## src/rtl/muldiv_pkg.sv

```systemverilog
// Shared types for the iterative multiply/divide unit: op encoding, FSM states, counter width.
package muldiv_pkg;

    localparam int DBITS = 32;
    localparam int CNT_W = $clog2(DBITS);

    typedef enum logic [1:0] {
        OP_MULT  = 2'b00,
        OP_MULTU = 2'b01,
        OP_DIV   = 2'b10,
        OP_DIVU  = 2'b11
    } op_e;

    typedef enum logic [1:0] {
        ST_IDLE = 2'b00,
        ST_RUN  = 2'b01,
        ST_FIX  = 2'b10
    } state_e;

    function automatic logic op_is_signed(input op_e o);
        return (o == OP_MULT) || (o == OP_DIV);
    endfunction

endpackage

```

## src/rtl/muldiv_step.sv

```systemverilog
// One radix-2 iteration: shift-add multiply step, or restoring-divide step when MULDIV_DIV_EN is defined.
// Purely combinational; no flow control of its own.
module muldiv_step
    import muldiv_pkg::*;
#(
    parameter int Dbits = DBITS
) (
`ifdef MULDIV_DIV_EN
    input  logic               is_div_i,
`endif
    input  logic [Dbits-1:0]   opnd_i,
    input  logic [2*Dbits-1:0] acc_i,
    output logic [2*Dbits-1:0] acc_o
);

    // Multiply: acc = {partial product, remaining multiplier bits}; add on LSB, shift right.
    logic [Dbits:0] sum;
    assign sum = {1'b0, acc_i[2*Dbits-1:Dbits]} + (acc_i[0] ? {1'b0, opnd_i} : '0);

`ifdef MULDIV_DIV_EN
    // Divide: acc = {remainder, remaining dividend bits}; shift left, trial-subtract divisor.
    logic [Dbits:0]   rem_sh;
    logic [Dbits-1:0] diff;
    logic             ge;

    assign rem_sh = acc_i[2*Dbits-1:Dbits-1];
    assign ge     = (rem_sh >= {1'b0, opnd_i});
    assign diff   = rem_sh[Dbits-1:0] - opnd_i;

    always_comb begin
        acc_o = {sum, acc_i[Dbits-1:1]};
        if (is_div_i) begin
            acc_o = {(ge ? diff : rem_sh[Dbits-1:0]), acc_i[Dbits-2:0], ge};
        end
    end
`else
    assign acc_o = {sum, acc_i[Dbits-1:1]};
`endif

endmodule

```

## src/rtl/muldiv_unit.sv

```systemverilog
// HI/LO multiply/divide unit: Dbits+1 cycles start->result, busy blocks new work. Divider only with MULDIV_DIV_EN.
// start/mthi/mtlo are honoured only in IDLE; anything arriving while busy is dropped.
module muldiv_unit
    import muldiv_pkg::*;
(
    input  logic             clk,
    input  logic             reset,
    input  logic             start,
    input  logic [1:0]       op,
    input  logic [DBITS-1:0] a,
    input  logic [DBITS-1:0] b,
    input  logic             mthi,
    input  logic             mtlo,
    output logic             busy,
    output logic             done,
    output logic [DBITS-1:0] hi,
    output logic [DBITS-1:0] lo
);

    state_e               state_q;
    logic [CNT_W-1:0]     cnt_q;
    logic [DBITS-1:0]     opnd_q;
    logic [2*DBITS-1:0]   acc_q;
    logic [2*DBITS-1:0]   acc_d;
    logic [DBITS-1:0]     hi_q, lo_q;
    logic                 busy_q, done_q;
    logic                 neg_q_q;

    op_e                  op_v;
    logic                 sgn;
    logic                 start_ok;
    logic [DBITS-1:0]     mag_a, mag_b;
    logic [2*DBITS-1:0]   prod;
    logic [DBITS-1:0]     fix_hi, fix_lo;

    assign op_v  = op_e'(op);
    assign sgn   = op_is_signed(op_v);
    assign mag_a = (sgn && a[DBITS-1]) ? -a : a;
    assign mag_b = (sgn && b[DBITS-1]) ? -b : b;
    assign prod  = neg_q_q ? -acc_q : acc_q;

`ifdef MULDIV_DIV_EN
    logic is_div_q, neg_r_q, div0_q;
    logic [DBITS-1:0] quo, rem;

    assign start_ok = start;
    assign quo      = acc_q[DBITS-1:0];
    assign rem      = acc_q[2*DBITS-1:DBITS];

    // Divide-by-zero parks the raw dividend in opnd_q so FIX can return it untouched.
    always_comb begin
        fix_hi = prod[2*DBITS-1:DBITS];
        fix_lo = prod[DBITS-1:0];
        if (is_div_q) begin
            fix_lo = div0_q ? '1 : (neg_q_q ? -quo : quo);
            fix_hi = div0_q ? opnd_q : (neg_r_q ? -rem : rem);
        end
    end

    muldiv_step #(.Dbits(DBITS)) u_step (
        .is_div_i (is_div_q),
        .opnd_i   (opnd_q),
        .acc_i    (acc_q),
        .acc_o    (acc_d)
    );
`else
    assign start_ok = start && !op[1];
    assign fix_hi   = prod[2*DBITS-1:DBITS];
    assign fix_lo   = prod[DBITS-1:0];

    muldiv_step #(.Dbits(DBITS)) u_step (
        .opnd_i (opnd_q),
        .acc_i  (acc_q),
        .acc_o  (acc_d)
    );
`endif

    always_ff @(posedge clk) begin
        if (reset) begin
            state_q <= ST_IDLE;
            cnt_q   <= '0;
            opnd_q  <= '0;
            acc_q   <= '0;
            hi_q    <= '0;
            lo_q    <= '0;
            busy_q  <= 1'b0;
            done_q  <= 1'b0;
            neg_q_q <= 1'b0;
`ifdef MULDIV_DIV_EN
            is_div_q <= 1'b0;
            neg_r_q  <= 1'b0;
            div0_q   <= 1'b0;
`endif
        end else begin
            done_q <= 1'b0;
            case (state_q)
                ST_IDLE: begin
                    if (start_ok) begin
                        state_q <= ST_RUN;
                        busy_q  <= 1'b1;
                        cnt_q   <= '0;
                        neg_q_q <= sgn && (a[DBITS-1] ^ b[DBITS-1]);
`ifdef MULDIV_DIV_EN
                        is_div_q <= op[1];
                        neg_r_q  <= sgn && a[DBITS-1];
                        div0_q   <= (b == '0);
                        if (op[1]) begin
                            acc_q  <= {{DBITS{1'b0}}, mag_a};
                            opnd_q <= (b == '0) ? a : mag_b;
                        end else begin
                            acc_q  <= {{DBITS{1'b0}}, mag_b};
                            opnd_q <= mag_a;
                        end
`else
                        acc_q  <= {{DBITS{1'b0}}, mag_b};
                        opnd_q <= mag_a;
`endif
                    end else begin
                        if (mthi) hi_q <= a;
                        if (mtlo) lo_q <= a;
                    end
                end
                ST_RUN: begin
                    acc_q <= acc_d;
                    cnt_q <= cnt_q + 1'b1;
                    if (cnt_q == CNT_W'(DBITS - 1)) state_q <= ST_FIX;
                end
                ST_FIX: begin
                    hi_q    <= fix_hi;
                    lo_q    <= fix_lo;
                    busy_q  <= 1'b0;
                    done_q  <= 1'b1;
                    state_q <= ST_IDLE;
                end
                default: begin
                    state_q <= ST_IDLE;
                    busy_q  <= 1'b0;
                end
            endcase
        end
    end

    assign busy = busy_q;
    assign done = done_q;
    assign hi   = hi_q;
    assign lo   = lo_q;

endmodule
```

## config.mk

```make
export PLATFORM = asap7
export DESIGN_NAME = muldiv_unit
export DESIGN_NICKNAME = d
export VERILOG_FILES = /design/src/rtl/muldiv_pkg.sv /design/src/rtl/muldiv_step.sv /design/src/rtl/muldiv_unit.sv
export SDC_FILE = /design/constraint.sdc
export NUM_CORES = 1
export LEC_CHECK = 0
export CORE_MARGIN = 1.5
export CORE_UTILIZATION = 50
export CORNER = BC
export CTS_BUF_LIST = BUFx8_ASAP7_75t_R
export CTS_CLUSTER_DIAMETER = 40
export DETAILED_ROUTE_END_ITERATION = 12
export DONT_BUFFER_PORTS = 1
export GPL_ROUTABILITY_DRIVEN = 0
export PLACE_DENSITY = 0.68
export SLEW_MARGIN = 30
export SYNTH_ARGS = -nofsm -noshare
export SYNTH_HDL_FRONTEND = slang
export SYNTH_SLANG_ARGS = --single-unit
export TNS_END_PERCENT = 100
```

## constraint.sdc

```tcl
# times in ps, capacitances in fF
create_clock -name clk -period 1280 [get_ports clk]
set_input_delay 128 -clock clk [delete_from_list [all_inputs] [get_ports clk]]
set_output_delay 128 -clock clk [all_outputs]
set_load 2 [all_outputs]
```

## asap7_excerpts/config.mk

```make
# Excerpt of asap7/config.mk
# The design's config.mk overrides what is set with ?=.
export DONT_USE_CELLS          = *x1p*_ASAP7* *xp*_ASAP7*
export DONT_USE_CELLS          += SDF* ICG*
export MIN_ROUTING_LAYER       ?= M2
export MIN_CLK_ROUTING_LAYER   ?= M4
export MAX_ROUTING_LAYER       ?= M7
```

## asap7_excerpts/tech.lef

```lef
# Excerpt of asap7/lef/asap7_tech_1x_201209.lef
LAYER M2
  TYPE ROUTING ;
  DIRECTION HORIZONTAL ;
  WIDTH 0.018 ;
  PITCH 0.045 0.036 ;
END M2
LAYER M3
  TYPE ROUTING ;
  DIRECTION VERTICAL ;
  PITCH 0.036 ;
  WIDTH 0.018 ;
END M3
LAYER M4
  TYPE ROUTING ;
  DIRECTION HORIZONTAL ;
  PITCH 0.048 ;
  WIDTH 0.024 ;
END M4
LAYER M5
  TYPE ROUTING ;
  DIRECTION VERTICAL ;
  PITCH 0.048 ;
  WIDTH 0.024 ;
END M5
LAYER M6
  TYPE ROUTING ;
  DIRECTION HORIZONTAL ;
  PITCH 0.064 ;
  WIDTH 0.032 ;
END M6
LAYER M7
  TYPE ROUTING ;
  DIRECTION VERTICAL ;
  PITCH 0.064 ;
  WIDTH 0.032 ;
  TYPE ROUTING ;
  DIRECTION VERTICAL ;
END M7
# Excerpt of asap7/lef/asap7sc7p5t_28_R_1x_220121a.lef
SITE asap7sc7p5t
  CLASS CORE ;
  SIZE 0.054 BY 0.270 ;
END asap7sc7p5t
```

## asap7_excerpts/setRC.tcl

```tcl
# Excerpt of asap7/setRC.tcl
# kohm/um and fF/um, for estimates until the routed wires are extracted.
set_layer_rc -layer M2 -resistance 4.62311E-02 -capacitance 1.84542E-01
set_layer_rc -layer M3 -resistance 3.63251E-02 -capacitance 1.53955E-01
set_layer_rc -layer M4 -resistance 2.03083E-02 -capacitance 1.89434E-01
set_layer_rc -layer M5 -resistance 1.93005E-02 -capacitance 1.71593E-01
set_layer_rc -layer M6 -resistance 1.18619E-02 -capacitance 1.76146E-01
set_layer_rc -layer M7 -resistance 1.25311E-02 -capacitance 1.47030E-01
set_wire_rc -signal -resistance 3.23151E-02 -capacitance 1.73323E-01
set_wire_rc -clock -resistance 5.13971E-02 -capacitance 1.44549E-01
```

## asap7_excerpts/cells.lib

```liberty
/* Parts of the Liberty data used for synthesis and timing (excerpt, values as in the source).
   Cells: for some kinds of gate, the type with the most instances after synthesis of run 1. It also
   covers part of the worst setup path after synthesis of run 1. Some of that path's arcs have their
   delay table, with only the index points near the path's slews and loads. Where several tables fit
   an arc's edges, the slowest sets its delay; tables that set no delay on this path are left out.
   Further tables are examples, with their first few index points only. All files have the units and
   conditions of the first. Other cells, attributes and tables are omitted. */
/* asap7/lib/NLDM/asap7sc7p5t_AO_RVT_FF_nldm_211120.lib.gz */
library (asap7sc7p5t_AO_RVT_FF_nldm_211120) {
  delay_model : table_lookup;
  capacitive_load_unit (1,ff);
  leakage_power_unit : "1pW";
  time_unit : "1ps";
  voltage_unit : "1V";
  input_threshold_pct_fall : 50;
  input_threshold_pct_rise : 50;
  nom_temperature : 0;
  nom_voltage : 0.77;
  output_threshold_pct_fall : 50;
  output_threshold_pct_rise : 50;
  slew_lower_threshold_pct_fall : 10;
  slew_lower_threshold_pct_rise : 10;
  slew_upper_threshold_pct_fall : 90;
  slew_upper_threshold_pct_rise : 90;
  operating_conditions (PVT_0P77V_0C) {
    process : 1;
    temperature : 0;
    voltage : 0.77;
  }
  lu_table_template (delay_template_7x7_x1) {
    variable_1 : input_net_transition;
    variable_2 : total_output_net_capacitance;
  }
  cell (AO21x1_ASAP7_75t_R) {
    area : 0.08748;
    leakage_power () {
      value : 82.0151;
    }
    pin (Y) {
      direction : output;
      function : "(A1 * A2) + (B)";
      timing () {
        related_pin : "A2";
        timing_sense : positive_unate;
        timing_type : combinational;
        cell_rise (delay_template_7x7_x1) {
          index_1 ("5, 10, 20");
          index_2 ("1.44, 2.88, 5.76");
          values ( \
            "14.6609, 18.7278, 26.4243", \
            "16.0403, 20.1113, 27.8128", \
            "18.2661, 22.3658, 30.0145" \
          );
        }
      }
    }
    pin (A1) {
      direction : input;
      capacitance : 0.620008;
    }
    pin (A2) {
      direction : input;
      capacitance : 0.634173;
    }
    pin (B) {
      direction : input;
      capacitance : 0.634463;
    }
  }
}
/* asap7/lib/NLDM/asap7sc7p5t_INVBUF_RVT_FF_nldm_220122.lib.gz */
library (asap7sc7p5t_INVBUF_RVT_FF_nldm_211120) {
  lu_table_template (delay_template_7x7_x1) {
    variable_1 : input_net_transition;
    variable_2 : total_output_net_capacitance;
  }
  cell (BUFx2_ASAP7_75t_R) {
    area : 0.0729;
    leakage_power () {
      value : 86.9786;
    }
    pin (Y) {
      direction : output;
      function : "A";
      timing () {
        related_pin : "A";
        timing_sense : positive_unate;
        timing_type : combinational;
        cell_rise (delay_template_7x7_x1) {
          index_1 ("10, 20, 40");
          index_2 ("2.88, 5.76, 11.52");
          values ( \
            "16.6819, 20.7855, 28.5441", \
            "19.4002, 23.4934, 31.2509", \
            "23.184, 27.2907, 35.1222" \
          );
        }
      }
    }
    pin (A) {
      direction : input;
      capacitance : 0.577042;
    }
  }
  cell (INVx1_ASAP7_75t_R) {
    area : 0.04374;
    leakage_power () {
      value : 32.6162;
    }
    pin (Y) {
      direction : output;
      function : "!A";
    }
    pin (A) {
      direction : input;
      capacitance : 0.683716;
    }
  }
}
/* asap7/lib/NLDM/asap7sc7p5t_OA_RVT_FF_nldm_211120.lib.gz */
library (asap7sc7p5t_OA_RVT_FF_nldm_211120) {
  lu_table_template (delay_template_7x7_x1) {
    variable_1 : input_net_transition;
    variable_2 : total_output_net_capacitance;
  }
  cell (OAI22x1_ASAP7_75t_R) {
    area : 0.1458;
    pin (Y) {
      direction : output;
      function : "(!A1 * !A2) + (!B1 * !B2)";
      timing () {
        related_pin : "B1";
        timing_sense : negative_unate;
        timing_type : combinational;
        when : "(A1 * !A2 * !B2)";
        cell_fall (delay_template_7x7_x1) {
          index_1 ("5, 10, 20");
          index_2 ("0.72, 1.44");
          values ( \
            "7.47174, 8.94624", \
            "8.48095, 9.97192", \
            "10.0124, 11.6986" \
          );
        }
      }
    }
    pin (A1) {
      direction : input;
      capacitance : 1.19764;
    }
    pin (A2) {
      direction : input;
      capacitance : 1.33519;
    }
    pin (B1) {
      direction : input;
      capacitance : 1.10439;
    }
    pin (B2) {
      direction : input;
      capacitance : 1.24926;
    }
  }
}
/* asap7/lib/NLDM/asap7sc7p5t_SIMPLE_RVT_FF_nldm_211120.lib.gz */
library (asap7sc7p5t_SIMPLE_RVT_FF_nldm_250407) {
  lu_table_template (delay_template_7x7) {
    variable_1 : input_net_transition;
    variable_2 : total_output_net_capacitance;
  }
  cell (FAx1_ASAP7_75t_R) {
    area : 0.20412;
    pin (CON) {
      direction : output;
      function : "(!A * !B) + (!A * !CI) + (!B * !CI)";
      timing () {
        related_pin : "B";
        timing_sense : negative_unate;
        timing_type : combinational;
        when : "(!A * CI)";
        cell_rise (delay_template_7x7) {
          index_1 ("20, 40, 80");
          index_2 ("2.88, 5.76");
          values ( \
            "30.7468, 45.6211", \
            "36.9912, 51.918", \
            "47.7828, 64.6741" \
          );
        }
      }
    }
    pin (SN) {
      direction : output;
      function : "(A * B * !CI) + (A * !B * CI) + (!A * B * CI) + (!A * !B * !CI)";
    }
    pin (A) {
      direction : input;
      capacitance : 2.04328;
    }
    pin (B) {
      direction : input;
      capacitance : 2.24198;
    }
    pin (CI) {
      direction : input;
      capacitance : 1.65129;
    }
  }
  cell (NOR2x1_ASAP7_75t_R) {
    area : 0.08748;
    pin (Y) {
      direction : output;
      function : "(!A * !B)";
      timing () {
        related_pin : "A";
        timing_sense : negative_unate;
        timing_type : combinational;
        cell_fall (delay_template_7x7) {
          index_1 ("20, 40");
          index_2 ("2.88, 5.76");
          values ( \
            "16.8839, 23.7075", \
            "21.8466, 29.9675" \
          );
        }
      }
    }
    pin (A) {
      direction : input;
      capacitance : 1.08944;
    }
    pin (B) {
      direction : input;
      capacitance : 1.10419;
    }
  }
  cell (XNOR2x2_ASAP7_75t_R) {
    area : 0.16038;
    cell_leakage_power : 154.365;
    leakage_power () {
      value : 154.365;
    }
    pin (Y) {
      direction : output;
      function : "(A * B) + (!A * !B)";
    }
    pin (A) {
      direction : input;
      capacitance : 1.08224;
    }
    pin (B) {
      direction : input;
      capacitance : 1.01434;
    }
  }
}
/* asap7/lib/NLDM/asap7sc7p5t_SEQ_RVT_FF_nldm_220123.lib */
library (asap7sc7p5t_SEQ_RVT_FF_nldm_220123) {
  lu_table_template (delay_template_7x7) {
    variable_1 : input_net_transition;
    variable_2 : total_output_net_capacitance;
  }
  power_lut_template (passive_power_template_7x1) {
    variable_1 : input_transition_time;
  }
  cell (DFFHQNx1_ASAP7_75t_R) {
    area : 0.2916;
    leakage_power () {
      value : 150.698;
    }
    pin (QN) {
      direction : output;
      function : "IQN";
      timing () {
        related_pin : "CLK";
        timing_sense : non_unate;
        timing_type : rising_edge;
        cell_rise (delay_template_7x7) {
          index_1 ("5, 10");
          index_2 ("0.72, 1.44");
          values ( \
            "33.7549, 37.0862", \
            "35.3278, 38.6193" \
          );
        }
      }
    }
    pin (CLK) {
      direction : input;
      capacitance : 0.52201;
      internal_power () {
        when : "(!D * !QN)";
        fall_power (passive_power_template_7x1) {
          index_1 ("5, 10");
          values ( \
            "0.729938, 0.724046" \
          );
        }
      }
    }
    pin (D) {
      direction : input;
      capacitance : 0.62135;
    }
    ff (IQN,IQNN) {
      clocked_on : "CLK";
      next_state : "!D";
    }
  }
}
```

Use of the excerpt's cells after synthesis of run 1.
Cells by type: DFFHQNx1 (number 170, area of all instances 49.572 µm²); BUFx2 (number 146, area of all instances 10.643 µm²); INVx1 (number 128, area of all instances 5.599 µm²); XNOR2x2 (number 109, area of all instances 17.481 µm²); AO21x1 (number 107, area of all instances 9.360 µm²); NOR2x1 (number 70, area of all instances 6.124 µm²); OAI22x1 (number 31, area of all instances 4.520 µm²); FAx1 (number 1, area of all instances 0.204 µm²); types not in the excerpt (34) (number 836, area of all instances 94.158 µm²); total (number 1598, area of all instances 197.661 µm²).

Cell delays on the worst setup path before layout of run 1. No wires, ideal clock.

Path type: register to register. Launch clock arrival: 0.0 ps.

Arcs: DFFHQNx1 (arc CLK to QN, edges rise to rise, input slew 0.0 ps, fanout 1, output load 0.58 fF, arc delay 31.5 ps, arrival at the output 31.5 ps); BUFx2 (arc A to Y, edges rise to rise, input slew 11.7 ps, fanout 8, output load 4.86 fF, arc delay 20.0 ps, arrival at the output 51.5 ps); BUFx2 (arc A to Y, edges rise to rise, input slew 17.4 ps, fanout 10, output load 9.00 fF, arc delay 27.2 ps, arrival at the output 78.6 ps); BUFx2 (arc A to Y, edges rise to rise, input slew 29.6 ps, fanout 10, output load 8.64 fF, arc delay 29.2 ps, arrival at the output 107.8 ps); BUFx2 (arc A to Y, edges rise to rise, input slew 28.8 ps, fanout 10, output load 8.07 fF, arc delay 28.3 ps, arrival at the output 136.1 ps); BUFx2 (arc A to Y, edges rise to rise, input slew 27.1 ps, fanout 10, output load 7.75 fF, arc delay 27.5 ps, arrival at the output 163.7 ps); BUFx2 (arc A to Y, edges rise to rise, input slew 26.1 ps, fanout 10, output load 8.42 fF, arc delay 28.3 ps, arrival at the output 191.9 ps); BUFx2 (arc A to Y, edges rise to rise, input slew 28.1 ps, fanout 10, output load 8.36 fF, arc delay 28.5 ps, arrival at the output 220.5 ps); NOR2x1 (arc A to Y, edges rise to fall, input slew 27.9 ps, fanout 2, output load 2.89 fF, arc delay 18.9 ps, arrival at the output 239.3 ps); FAx1 (arc B to CON, edges fall to rise, input slew 22.6 ps, fanout 5, output load 3.56 fF, arc delay 35.1 ps, arrival at the output 274.4 ps); OA21x2 (arc A2 to Y, edges rise to rise, input slew 56.0 ps, fanout 1, output load 0.65 fF, arc delay 23.6 ps, arrival at the output 298.0 ps); OA21x2 (arc A2 to Y, edges rise to rise, input slew 7.7 ps, fanout 2, output load 1.21 fF, arc delay 15.6 ps, arrival at the output 313.5 ps); AO21x1 (arc A2 to Y, edges rise to rise, input slew 8.1 ps, fanout 2, output load 1.95 fF, arc delay 16.9 ps, arrival at the output 330.5 ps); AO211x2 (arc A1 to Y, edges rise to rise, input slew 14.7 ps, fanout 3, output load 2.64 fF, arc delay 25.6 ps, arrival at the output 356.1 ps); OA31x2 (arc A1 to Y, edges rise to rise, input slew 13.1 ps, fanout 3, output load 2.74 fF, arc delay 25.8 ps, arrival at the output 381.9 ps); OA21x2 (arc A2 to Y, edges rise to rise, input slew 13.6 ps, fanout 2, output load 1.58 fF, arc delay 17.8 ps, arrival at the output 399.7 ps); OA211x2 (arc A2 to Y, edges rise to rise, input slew 9.2 ps, fanout 1, output load 1.08 fF, arc delay 19.2 ps, arrival at the output 418.9 ps); XOR2x2 (arc B to Y, edges rise to rise, input slew 9.1 ps, fanout 1, output load 1.10 fF, arc delay 24.5 ps, arrival at the output 443.4 ps); OAI22x1 (arc B1 to Y, edges rise to fall, input slew 8.0 ps, fanout 1, output load 0.62 fF, arc delay 7.9 ps, arrival at the output 451.3 ps).

Arrival time: 451.3 ps. Required time: 1268.0 ps. Setup slack: 816.7 ps.

==> results of run 1 <==
## area by class of cell
cell class | instances | area (sq um)
Tap cell | 146 | 4.26
Multi-Input combinational cell | 1154 | 132
Timing Repair Buffer | 8 | 0.991
Clock buffer | 20 | 3.50
Fill cell | 2011 | 193
Sequential cell | 170 | 49.6
Clock inverter | 12 | 1.53
Inverter | 128 | 5.61
## cells by family (layout without fill, tap and decap cells)
family	after synthesis	in the layout	synth area share, %
AOI/OAI and AO/OA	481	481	29.1
xor gates and xnor gates	157	157	12.7
adders and majority gates	20	20	1.36
buffers and inverters	274	168	8.22
DFF	170	170	25.1
and+or+nand+nor	496	496	23.5
## worst paths after layout
kind | depth (start not counted) | start | to
worst min-delay path | 1 | cnt_q[4]$_SDFFE_PP0P_ | state_q[1]$_SDFFE_PP0P_
worst max-delay path | 11 | acc_q[0]$_SDFFE_PP0P_ | acc_q[59]$_SDFFE_PP0P_
worst min register to register | 1 | cnt_q[4]$_SDFFE_PP0P_ | state_q[1]$_SDFFE_PP0P_
worst max register to register | 11 | acc_q[0]$_SDFFE_PP0P_ | acc_q[59]$_SDFFE_PP0P_
## routing by layer
layer / track usage, % / up-vias / share of wire [%]
M1: - / 5512 / -
M2: 24.6 / 8226 / 36
M3: 22.6 / 1063 / 49
M4: 4.01 / 152 / 12
M5: 3.06 / 5 / 3.6
M6: 0 / 0 / 0.14
M7: 0 / - / 0
## power by group through the flow
stage | logic [mW] | clock network (mW) | registers, mW
5_1_grt | 0.174 | 0.167 | 0.258
4_1_cts | 0.167 | 0.161 | 0.256
3_5_place_dp | 0.166 | 0 | 0.262
3_3_place_gp | 0.166 | 0 | 0.262
6_report | 0.169 | 0.160 | 0.256
2_1_floorplan | 0.173 | 0 | 0.244
## sequential cells by signal (all words and copies together), names as in the netlist
signal,cells
hi,32
opnd_q,32
lo,32
state_q,2
acc_q,64
neg_q_q,1
done,1
cnt_q,5
busy,1
## per-stage QoR
stage | total power, mW | hold slack (ps) | setup WS, ps
5_1_grt | 0.599 | 42.7 | 894
3_3_place_gp | 0.428 | 42.4 | 841
2_1_floorplan | 0.417 | 41.0 | 817
3_5_place_dp | 0.429 | 43.4 | 840
4_1_cts | 0.583 | 42.6 | 862
6_report | 0.585 | 42.0 | 888
## cell usage in the layout, fill, tap and decap left out, drive strengths merged, types with 11 or more instances in the layout
cell type / synthesis / layout
AO32: 45 / 45
OAI21: 46 / 46
OA21: 60 / 60
OR3: 81 / 81
OR2: 56 / 56
BUF: 146 / 28
NOR2: 70 / 70
OA211: 37 / 37
AO221: 14 / 14
NAND2: 52 / 52
AOI21: 32 / 32
MAJ: 19 / 19
OR4: 23 / 23
INV: 128 / 138
AND3: 63 / 63
DFFHQN: 170 / 170
AND4: 33 / 33
AND5: 23 / 23
OR5: 15 / 15
XNOR2: 110 / 110
AO21: 107 / 107
AND2: 67 / 67
OA222: 11 / 11
OA22: 13 / 13
AO22: 56 / 56
XOR2: 47 / 47
OAI22: 31 / 31
## synth_stat cells, types with 52 or more instances
| library cell | instances |
|---|---|
| BUFx2 | 146 |
| AO21x1 | 107 |
| AND2x2 | 67 |
| OA21x2 | 60 |
| NAND2x1 | 52 |
| OR2x2 | 56 |
| AO22x1 | 56 |
| DFFHQNx1 | 170 |
| AND3x1 | 63 |
| OR3x1 | 77 |
| NOR2x1 | 70 |
| INVx1 | 128 |
| XNOR2x2 | 109 |
==> impl_metrics.csv, run 1 <==
group,metric,value,unit
clocking,postCtsSetupRepairBufs,0,
grt,grt_pass1_vias,12800,
yosys,yosys_warnings,1,
sta,fin_crit,392,ps
critical_path,crit_fanout,63,
route,dr_wl_m4,578,um
power,p_clk_share,27.3,%
clocking,cts_tree,"built",
placement,placed_area,192,sq um
floorplan,dieArea,524,sq um
placement,port_buffers,0,
floorplan,coreArea,391,sq um
clocking,insertion_delay,52,ps
sta,setup_tns,0,ps
critical_path,rrSetupSlack,888,ps
layout,fin_area,197,sq um
power,pwr-share-seq,43.8,%
run,cap_violations,0,
critical_path,critPathTopFamily,"compound AO/OA/AOI/OAI gates",
critical_path,path_buf_inv,2,
layout,final_util,50.5,%
floorplan,initial_utilization,50.6,%
route,wirelength,5020,um
yosys,ys_seq_elements,170,
placement,dp_hpwl,3720,um
route,num_vias,15000,
critical_path,cp.arrival,428,ps
clocking,cts_hold_buffers,0,
yosys,synthFlopType,"DFFHQNx1",
grt,grt_pass1_wl,7390,um
route,viasPerCell,9.13,
grt,grt.total_usage,11.1,%
yosys,synth_top_area_share,25.1,%
yosys,syn_inst,1598,
clocking,numCtsBuffers,17,
route,wl_m3,2450,um
sta,min_period_over_period,30.6,%
route,ant_nets,0,
sta,hold_viol,0,
route,wl_m2,1800,um
floorplan,dieWidth,22.9,um
critical_path,crit_required,1316,ps
grt,grt_max_degree,110,
sta,relSlewSlack,31.6,%
critical_path,slowest_delay,55,ps
route,drtIter0Drc,422,
floorplan,die_h,22.9,um
sta,fmax,2550,MHz
placement,dpl.cell_count,1605,
floorplan,rows,73,
clocking,root_buffer,"BUFx8",
clocking,clockBufferDepth,2,
clocking,clkSlewWorstSetupHoldPaths,15,ps
layout,stdcell_count,1638,
yosys,synth_area,198,sq um
yosys,synth.area.top_cells,"DFFHQNx1 25%, XNOR2x2 8.8%, BUFx2 5.4%, AO21x1 4.7%, XOR2x2 3.8%",
worst_hold_path,hp-class,"register to register",
power,power.density,2960,mW/mm^2
power,intPower,0.387,mW
clocking,clock-sinks,170,
power,combinationalPowerShare,28.8,%
sta,worstMarginPinSlew,219,ps
critical_path,start_kind,"register",
layout,diodes,0,
clocking,cts_resized,0,
run_status,status,"finished clean",
critical_path,critPathKind,"register to register",
yosys,ys_seq_area_share,25.1,%
yosys,synthDistinctLibCells,42,
sta,finalMaxSlewViolations,0,
sta,setup_viol,0,
grt,grt_overflow,0,
floorplan,pin_count,137,
layout,layout.nets,1551,
clocking,cts-htree-levels,4,
yosys,synth.avg_cell_area,0.124,sq um
power,p_leak,130,nW
critical_path,cp_common_cell,"AO221x1",
critical_path,critPathSlowestCell,"DFFHQNx2",
yosys,syn_nets,1670,
power,power.switching,0.197,mW
critical_path,crit_path_end_kind,"register",
sta,finClkSkew,3.86,ps
route,remaining_drc_errors,0,
power,peakVddDrop,0.000958,V
critical_path,path_cells,"BUFx6f -> BUFx16f -> AOI21x1 -> NOR3x1 -> OA31x2 -> OA211x2 -> AO221x1 -> OA21x2 -> AO221x1 -> XNOR2x2 -> OAI22x1",
layout,syn_to_final_growth,-0.133,%
layout,drive_gt1_share,32.9,%
power,swShare,33.7,%
yosys,yosys.area.top_type,"DFFHQNx1",
sta,rsz0062_at_grt,"false",
route,wl_per_cell,3.07,um
yosys,ys_async_sr_fraction,0,%
route,firstDrtPassIters,4,
No activity file was read; power rests on OpenSTA's default activity.
==> run 2, diff against run 1 <==
==> constraint.sdc (replaced) <==
# times in ps, capacitances in fF
create_clock -name clk -period 390 [get_ports clk]
set_input_delay 39 -clock clk [delete_from_list [all_inputs] [get_ports clk]]
set_output_delay 39 -clock clk [all_outputs]
set_load 2 [all_outputs]
==> run 2 against run 1 <==
Sequential cell count stayed put; combinational power increased to 3.4 times the previous value; clock power grew to 3.2 times the previous value; register-to-register slack worse by 890 ps; routed wire length grew 4.7%; critical endpoint unchanged; largest cell class unchanged.
==> impl_metrics.csv, run 2 (synthesis gave the netlist of run 1 again) <==
group,metric,value,unit
worst_hold_path,hp-class,"input pin to register",
layout,stdcell_count,1677,
grt,grt_pass1_wl,7750,um
layout,largest_reg_flops,64,
layout,syn_to_final_growth,1.31,%
layout,seq_area,49.6,sq um
route,wl_m3,2560,um
sta,fin_crit,388,ps
sta,finalMaxSlewViolations,0,
power,intPower,1.27,mW
clocking,cts_resized,0,
critical_path,timing.rr.start,"acc_q[0]$_SDFFE_PP0P_",
sta,setup_tns,0,ps
sta,min_period_over_period,99.5,%
critical_path,timing.rr.end,"acc_q[59]$_SDFFE_PP0P_",
floorplan,dieWidth,22.9,um
clocking,insertion_delay,53,ps
grt,grt_overflow,0,
critical_path,cp-endpoint,"acc_q[59]$_SDFFE_PP0P_",
floorplan,coreArea,391,sq um
run,cap_violations,0,
sta,relSlewSlack,25.9,%
power,power.density,9630,mW/mm^2
power,peakVddDrop,0.00382,V
placement,dpl.cell_count,1619,
route,drtIter0Drc,416,
floorplan,rows,73,
grt,grt_pass1_vias,13200,
power,p_leak,132,nW
placement,port_buffers,0,
route,wl_per_cell,3.14,um
clocking,clockBufferDepth,2,
clocking,clock-sinks,170,
layout,mostFrequentLayoutCells,"168 x DFFHQNx1, 129 x INVx1, 109 x XNOR2x2",
power,pwr-share-seq,43.5,%
layout,mostFrequentLayoutCell,"DFFHQNx1",
floorplan,initial_utilization,50.6,%
sta,hold_viol,0,
critical_path,critPathKind,"register to register",
clocking,numCtsBuffers,17,
power,swShare,34.3,%
sta,finClkSkew,6.20,ps
route,firstDrtPassIters,4,
route,viasPerCell,9.12,
critical_path,crit_required,427,ps
floorplan,die_h,22.9,um
route,dr_wl_m4,645,um
sta,rsz0062_at_grt,"false",
critical_path,crit_fanout,83,
clocking,cts_tree,"built",
layout,multi_input_area,132,sq um
critical_path,crit_path_end_kind,"register",
grt,grt_max_degree,84,
placement,dp_hpwl,3880,um
run_status,status,"finished clean",
sta,fmax,2580,MHz
floorplan,dieArea,524,sq um
sta,setup_viol,0,
power,power.switching,0.662,mW
power,combinationalPowerShare,29.6,%
grt,grt.total_usage,11.7,%
clocking,root_buffer,"BUFx8",
layout,diodes,0,
clocking,cts-htree-levels,4,
power,p_clk_share,26.9,%
clocking,clkSlewWorstSetupHoldPaths,18,ps
layout,fillers,2058,
route,wl_m2,1860,um
sta,worstMarginPinSlew,237,ps
critical_path,cp.arrival,425,ps
route,remaining_drc_errors,0,
route,wirelength,5260,um
layout,drive_gt1_share,34.7,%
layout,layout.nets,1590,
critical_path,start_kind,"register",
route,ant_nets,0,
floorplan,pin_count,137,
critical_path,rrSetupSlack,2,ps
layout,largest-register,"acc_q",
critical_path,startpoint,"acc_q[0]$_SDFFE_PP0P_",
route,num_vias,15300,
critical_path,reg2reg_depth,11,
==> run 2: final cells by class <==
class,count,area share (%)
multi-input cells,1154,65.9
flip-flops and latches,170,24.8
inverters,128,2.80
well taps,146,2.13
repair buffers,47,1.95
clock buffers,19,1.66
clock inverters,13,0.786
==> run 2: metal layers <==
metal  GRT usage (%)  vias up  part of all wire, %
M4              4.00      174                   12
M7                 0        -                    0
M3              24.0     1139                   49
M1                 -     5590                    -
M5              3.04        6                  3.6
M6                 0        0                0.019
M2              25.8     8379                   35
==> run 2: worst max-delay path, stage by stage (launching register included) <==
cell and delay [ps]:
DFFHQNx2 52, BUFx6f 25, BUFx3 52, NOR2x1 12, XNOR2x2 24, AND2x2 19, AND3x1 26, OR2x2 18
OA21x2 17, AO221x1 19, XNOR2x2 26, OAI22x1 10
==> run 2: how the worst min path moves through the flow <==
| stage | slack [ps] | to | cells after the start | start |
|---|---|---|---|---|
| after global routing | 0.3 | hi[15]$_SDFFE_PP0P_ | 2 | a[15] |
| after detailed placement | 39 | acc_q[9]$_SDFFE_PP0P_ | 1 | reset |
| after floorplan | 41 | acc_q[14]$_SDFFE_PP0P_ | 1 | acc_q[14]$_SDFFE_PP0P_ |
| final | 1 | lo[8]$_SDFFE_PP0P_ | 2 | a[8] |
| after CTS | 0.08 | lo[8]$_SDFFE_PP0P_ | 2 | a[8] |
| after global placement | 39 | cnt_q[3]$_SDFFE_PP0P_ | 1 | reset |
==> run 2: timing repair <==
action / 4_1_cts / 5_1_grt
setup buffers: 0 / 0
hold endpoints to repair: 55 / 2
hold buffers: 24 / 2
==> run 2: power by group through the flow <==
stage                     Clock [mW]  Combinational [mW]  Sequential [mW]
after floorplan                    0               0.572            0.802
after global placement             0               0.551            0.858
after detailed placement           0               0.553            0.859
after CTS                      0.523               0.565            0.837
after global routing           0.542               0.590            0.843
final                          0.519               0.571            0.839
==> run 2: through the flow <==
step	hold WS (ps)	power, mW	setup WS (ps)	utilization (%)	cell area [sq um]
finish	1.33	1.93	1.76	51.3	200
global route	0.255	1.97	13.8	51.3	200
global placement	39.0	1.41	41.5	49.5	193
CTS	0.0753	1.93	40.5	51.2	200
floorplan	41.0	1.37	0.686	-	198
detailed placement	39.1	1.41	38.3	49.5	193
==> run 3, diff against run 2 <==
--- a/config.mk
+++ b/config.mk
@@ -17,5 +17,7 @@
 export SLEW_MARGIN = 30
 export SYNTH_ARGS = -nofsm -noshare
 export SYNTH_HDL_FRONTEND = slang
+export SYNTH_HIERARCHICAL = 1
+export SYNTH_MINIMUM_KEEP_SIZE = 0
 export SYNTH_SLANG_ARGS = --single-unit
 export TNS_END_PERCENT = 100
==> run 3 against run 2 <==
Fmax is 8.3% higher; critical path depth up 2; clock skew shrank 1.3 ps; first-iteration DRC count increased by 34%; register-to-register slack better by 30 ps; routed wire length up 18%; largest power group unchanged; via count grew 18%; count of clock-buffer cells in the layout down 1; sequential cell count unchanged; worst hold slack improved by 0.75 ps; sequential share of layout area fell by 2.5 points.
==> impl_metrics.csv, run 3 <==
group,metric,value,unit
run_status,status,"finished clean",
route,firstDrtPassIters,4,
layout,fillers,2358,
critical_path,critPathKind,"register to register",
layout,stdcell_count,1979,
sta,rsz0062_at_grt,"false",
sta,fin_crit,359,ps
yosys,synth_area,226,sq um
yosys,synth.most_common_cell,"INVx1",
layout,syn_to_final_growth,-1.34,%
yosys,synthFlopType,"DFFHQNx1",
clocking,clockBufferDepth,2,
sta,min_period_over_period,91.9,%
route,num_vias,18100,
clocking,numCtsBuffers,17,
clocking,cts_resized,0,
yosys,synth.avg_cell_area,0.116,sq um
route,dr_wl_m4,914,um
power,peakVddDrop,0.00346,V
layout,mostFrequentLayoutCells,"241 x INVx1, 168 x DFFHQNx1, 139 x AND2x2",
power,swShare,33.5,%
clocking,postCtsSetupRepairBufs,0,
route,viasPerCell,9.15,
power,p_clk_share,29.2,%
route,wl_m3,2900,um
power,pwr-share-seq,41.7,%
power,p_leak,160,nW
critical_path,slowest_delay,53,ps
critical_path,cp_common_cell,"AO21x1",
layout,seq_area,49.6,sq um
floorplan,dieWidth,24.3,um
layout,mostFrequentLayoutCell,"INVx1",
yosys,syn_inst,1948,
yosys,synth.area.top_cells,"DFFHQNx1 22%, XNOR2x2 9.2%, BUFx2 5.7%, AND2x2 5.4%, AO21x1 5.3%",
floorplan,initial_utilization,50.6,%
yosys,ys_async_sr_fraction,0,%
critical_path,path_buf_inv,2,
critical_path,timing.rr.end,"acc_q[53]$_SDFFE_PP0P_",
sta,finalMaxSlewViolations,0,
layout,drive_gt1_share,35.0,%
power,intPower,1.19,mW
clocking,insertion_delay,54,ps
sta,worstMarginPinSlew,240,ps
sta,setup_tns,0,ps
clocking,clock-sinks,170,
yosys,syn_nets,2020,
yosys,yosys_warnings,33,
yosys,ys_seq_area_share,21.9,%
power,combinationalPowerShare,29.1,%
critical_path,crit_path_end_kind,"register",
yosys,synth_top_area_share,21.9,%
route,wirelength,6200,um
placement,port_buffers,0,
floorplan,dieArea,589,sq um
yosys,synthTopCellsByCount,"243 x INVx1, 178 x BUFx2, 170 x DFFHQNx1",
yosys,synthDistinctLibCells,49,
layout,diodes,0,
worst_hold_path,holdPathStages,2,
critical_path,start_kind,"register",
layout,layout.nets,1883,
layout,multi_input_area,150,sq um
critical_path,cp.arrival,401,ps
worst_hold_path,min-delay-start,"reset",
layout,largest-register,"acc_q",
grt,grt_pass1_wl,9000,um
clocking,cts_tree,"built",
critical_path,crit_required,432,ps
route,wl_m2,2170,um
floorplan,coreArea,447,sq um
worst_hold_path,hp-class,"input pin to register",
power,power.density,8020,mW/mm^2
sta,setup_viol,0,
floorplan,pin_count,137,
placement,dpl.cell_count,1929,
route,wl_per_cell,3.13,um
critical_path,reg2reg_depth,13,
critical_path,rrSetupSlack,31,ps
layout,final_util,49.9,%
placement,placed_area,217,sq um
critical_path,timing.rr.start,"acc_q[0]$_SDFFE_PP0P_",
grt,grt.total_usage,12.2,%
layout,largest_reg_flops,64,
route,remaining_drc_errors,0,
sta,fmax,2790,MHz
sta,relSlewSlack,24.8,%
placement,dp_hpwl,4660,um
grt,grt_pass1_vias,15500,
clocking,root_buffer,"BUFx8",
sta,finClkSkew,4.91,ps
critical_path,path_cells,"INVx2 -> AND3x1 -> INVx1 -> FAx1 -> OA221x2 -> AO221x1 -> OA31x2 -> OR2x2 -> AO211x2 -> AO21x1 -> AO21x1 -> XNOR2x1 -> AO32x1",
worst_hold_path,hold_end,"hi[16]$_SDFFE_PP0P_",
floorplan,die_h,24.3,um
critical_path,critPathTopFamily,"compound AO/OA/AOI/OAI gates",
sta,hold_viol,0,
route,drtIter0Drc,557,
clocking,clkSlewWorstSetupHoldPaths,16,ps
yosys,yosys.area.top_type,"DFFHQNx1",
run,cap_violations,0,
grt,grt_max_degree,98,
power,power.switching,0.599,mW
critical_path,critPathSlowestCell,"DFFHQNx2",
clocking,cts-htree-levels,4,
critical_path,crit_fanout,17,
floorplan,rows,78,
grt,grt_overflow,0,
layout,fin_area,223,sq um
route,ant_nets,0,
yosys,ys_seq_elements,170,
-- run 3: changes by cell type after synthesis, sizes merged, moves of 21 or more --
cell and delta:
AND3 +70, AND2 +73, AO21 +31, OA211 +49, OR2 -30, OAI22 -28, AO22 -48, XNOR2 +27
INV +115, OA21 +21, AND5 +21, BUF +47, NOR2 -50, AND4 +22
-- run 3: metrics by stage --
stage | worst slack (ps) | hold WS, ps | total power [mW]
after global routing | 25.2 | 0.287 | 1.83
after global placement | 37.6 | 40.6 | 1.27
after CTS | 34.5 | 1.89 | 1.78
final | 31.5 | 2.08 | 1.79
after floorplan | 1.02 | 39.0 | 1.25
after detailed placement | 33.2 | 40.1 | 1.27
-- run 3: cell families (layout without fill, tap and decap cells) --
group           count (synthesis)  count (layout)  share of synthesized area, %
xor+xnor                      185             185                          13.2
simple gates                  617             617                          25.5
buf+inv                       436             311                          11.5
flops                         170             170                          21.9
fa+ha+maj                      12              12                         0.729
compound gates                528             528                          27.1
-- run 3: layout make-up --
| type | count | area share [%] |
|---|---|---|
| multi-input cells | 1342 | 67.4 |
| flip-flops and latches | 170 | 22.2 |
| repair buffers | 37 | 1.38 |
| inverters | 243 | 4.78 |
| well taps | 156 | 2.04 |
| clock inverters | 13 | 0.719 |
| clock buffers | 18 | 1.41 |
-- run 3: worst max path at each step --
stage	startpoint	to	slack [ps]	cells past startpoint
finish	acc_q[0]$_SDFFE_PP0P_	acc_q[53]$_SDFFE_PP0P_	31	13
global route	acc_q[0]$_SDFFE_PP0P_	acc_q[53]$_SDFFE_PP0P_	25	13
CTS	acc_q[0]$_SDFFE_PP0P_	acc_q[53]$_SDFFE_PP0P_	34	13
detailed placement	acc_q[0]$_SDFFE_PP0P_	acc_q[53]$_SDFFE_PP0P_	33	13
global placement	acc_q[0]$_SDFFE_PP0P_	acc_q[53]$_SDFFE_PP0P_	38	13
floorplan	acc_q[0]$_SDFFE_PP0P_	acc_q[51]$_SDFFE_PP0P_	1	17
-- run 3: layer usage --
layer / up-vias / GRT usage (%) / part of all wire (%)
M2: 9908 / 27.5 / 35
M7: - / 0 / 0
M4: 153 / 5.30 / 15
M5: 2 / 2.97 / 3.5
M3: 1442 / 23.8 / 47
M1: 6602 / - / -
M6: 0 / 0 / 0
-- run 3: what timing repair did --
action | CTS | global route
endpoints found under the setup margin | 0 | 0
endpoints found under the hold margin | 25 | 0
hold buffers | 19 | 0
-- run 3: power by group through the flow --
| stage | clock network [mW] | logic [mW] | registers [mW] |
|---|---|---|---|
| 6_report | 0.522 | 0.521 | 0.747 |
| 5_1_grt | 0.540 | 0.537 | 0.749 |
| 3_3_place_gp | 0 | 0.501 | 0.768 |
| 2_1_floorplan | 0 | 0.495 | 0.757 |
| 3_5_place_dp | 0 | 0.505 | 0.768 |
| 4_1_cts | 0.522 | 0.515 | 0.747 |
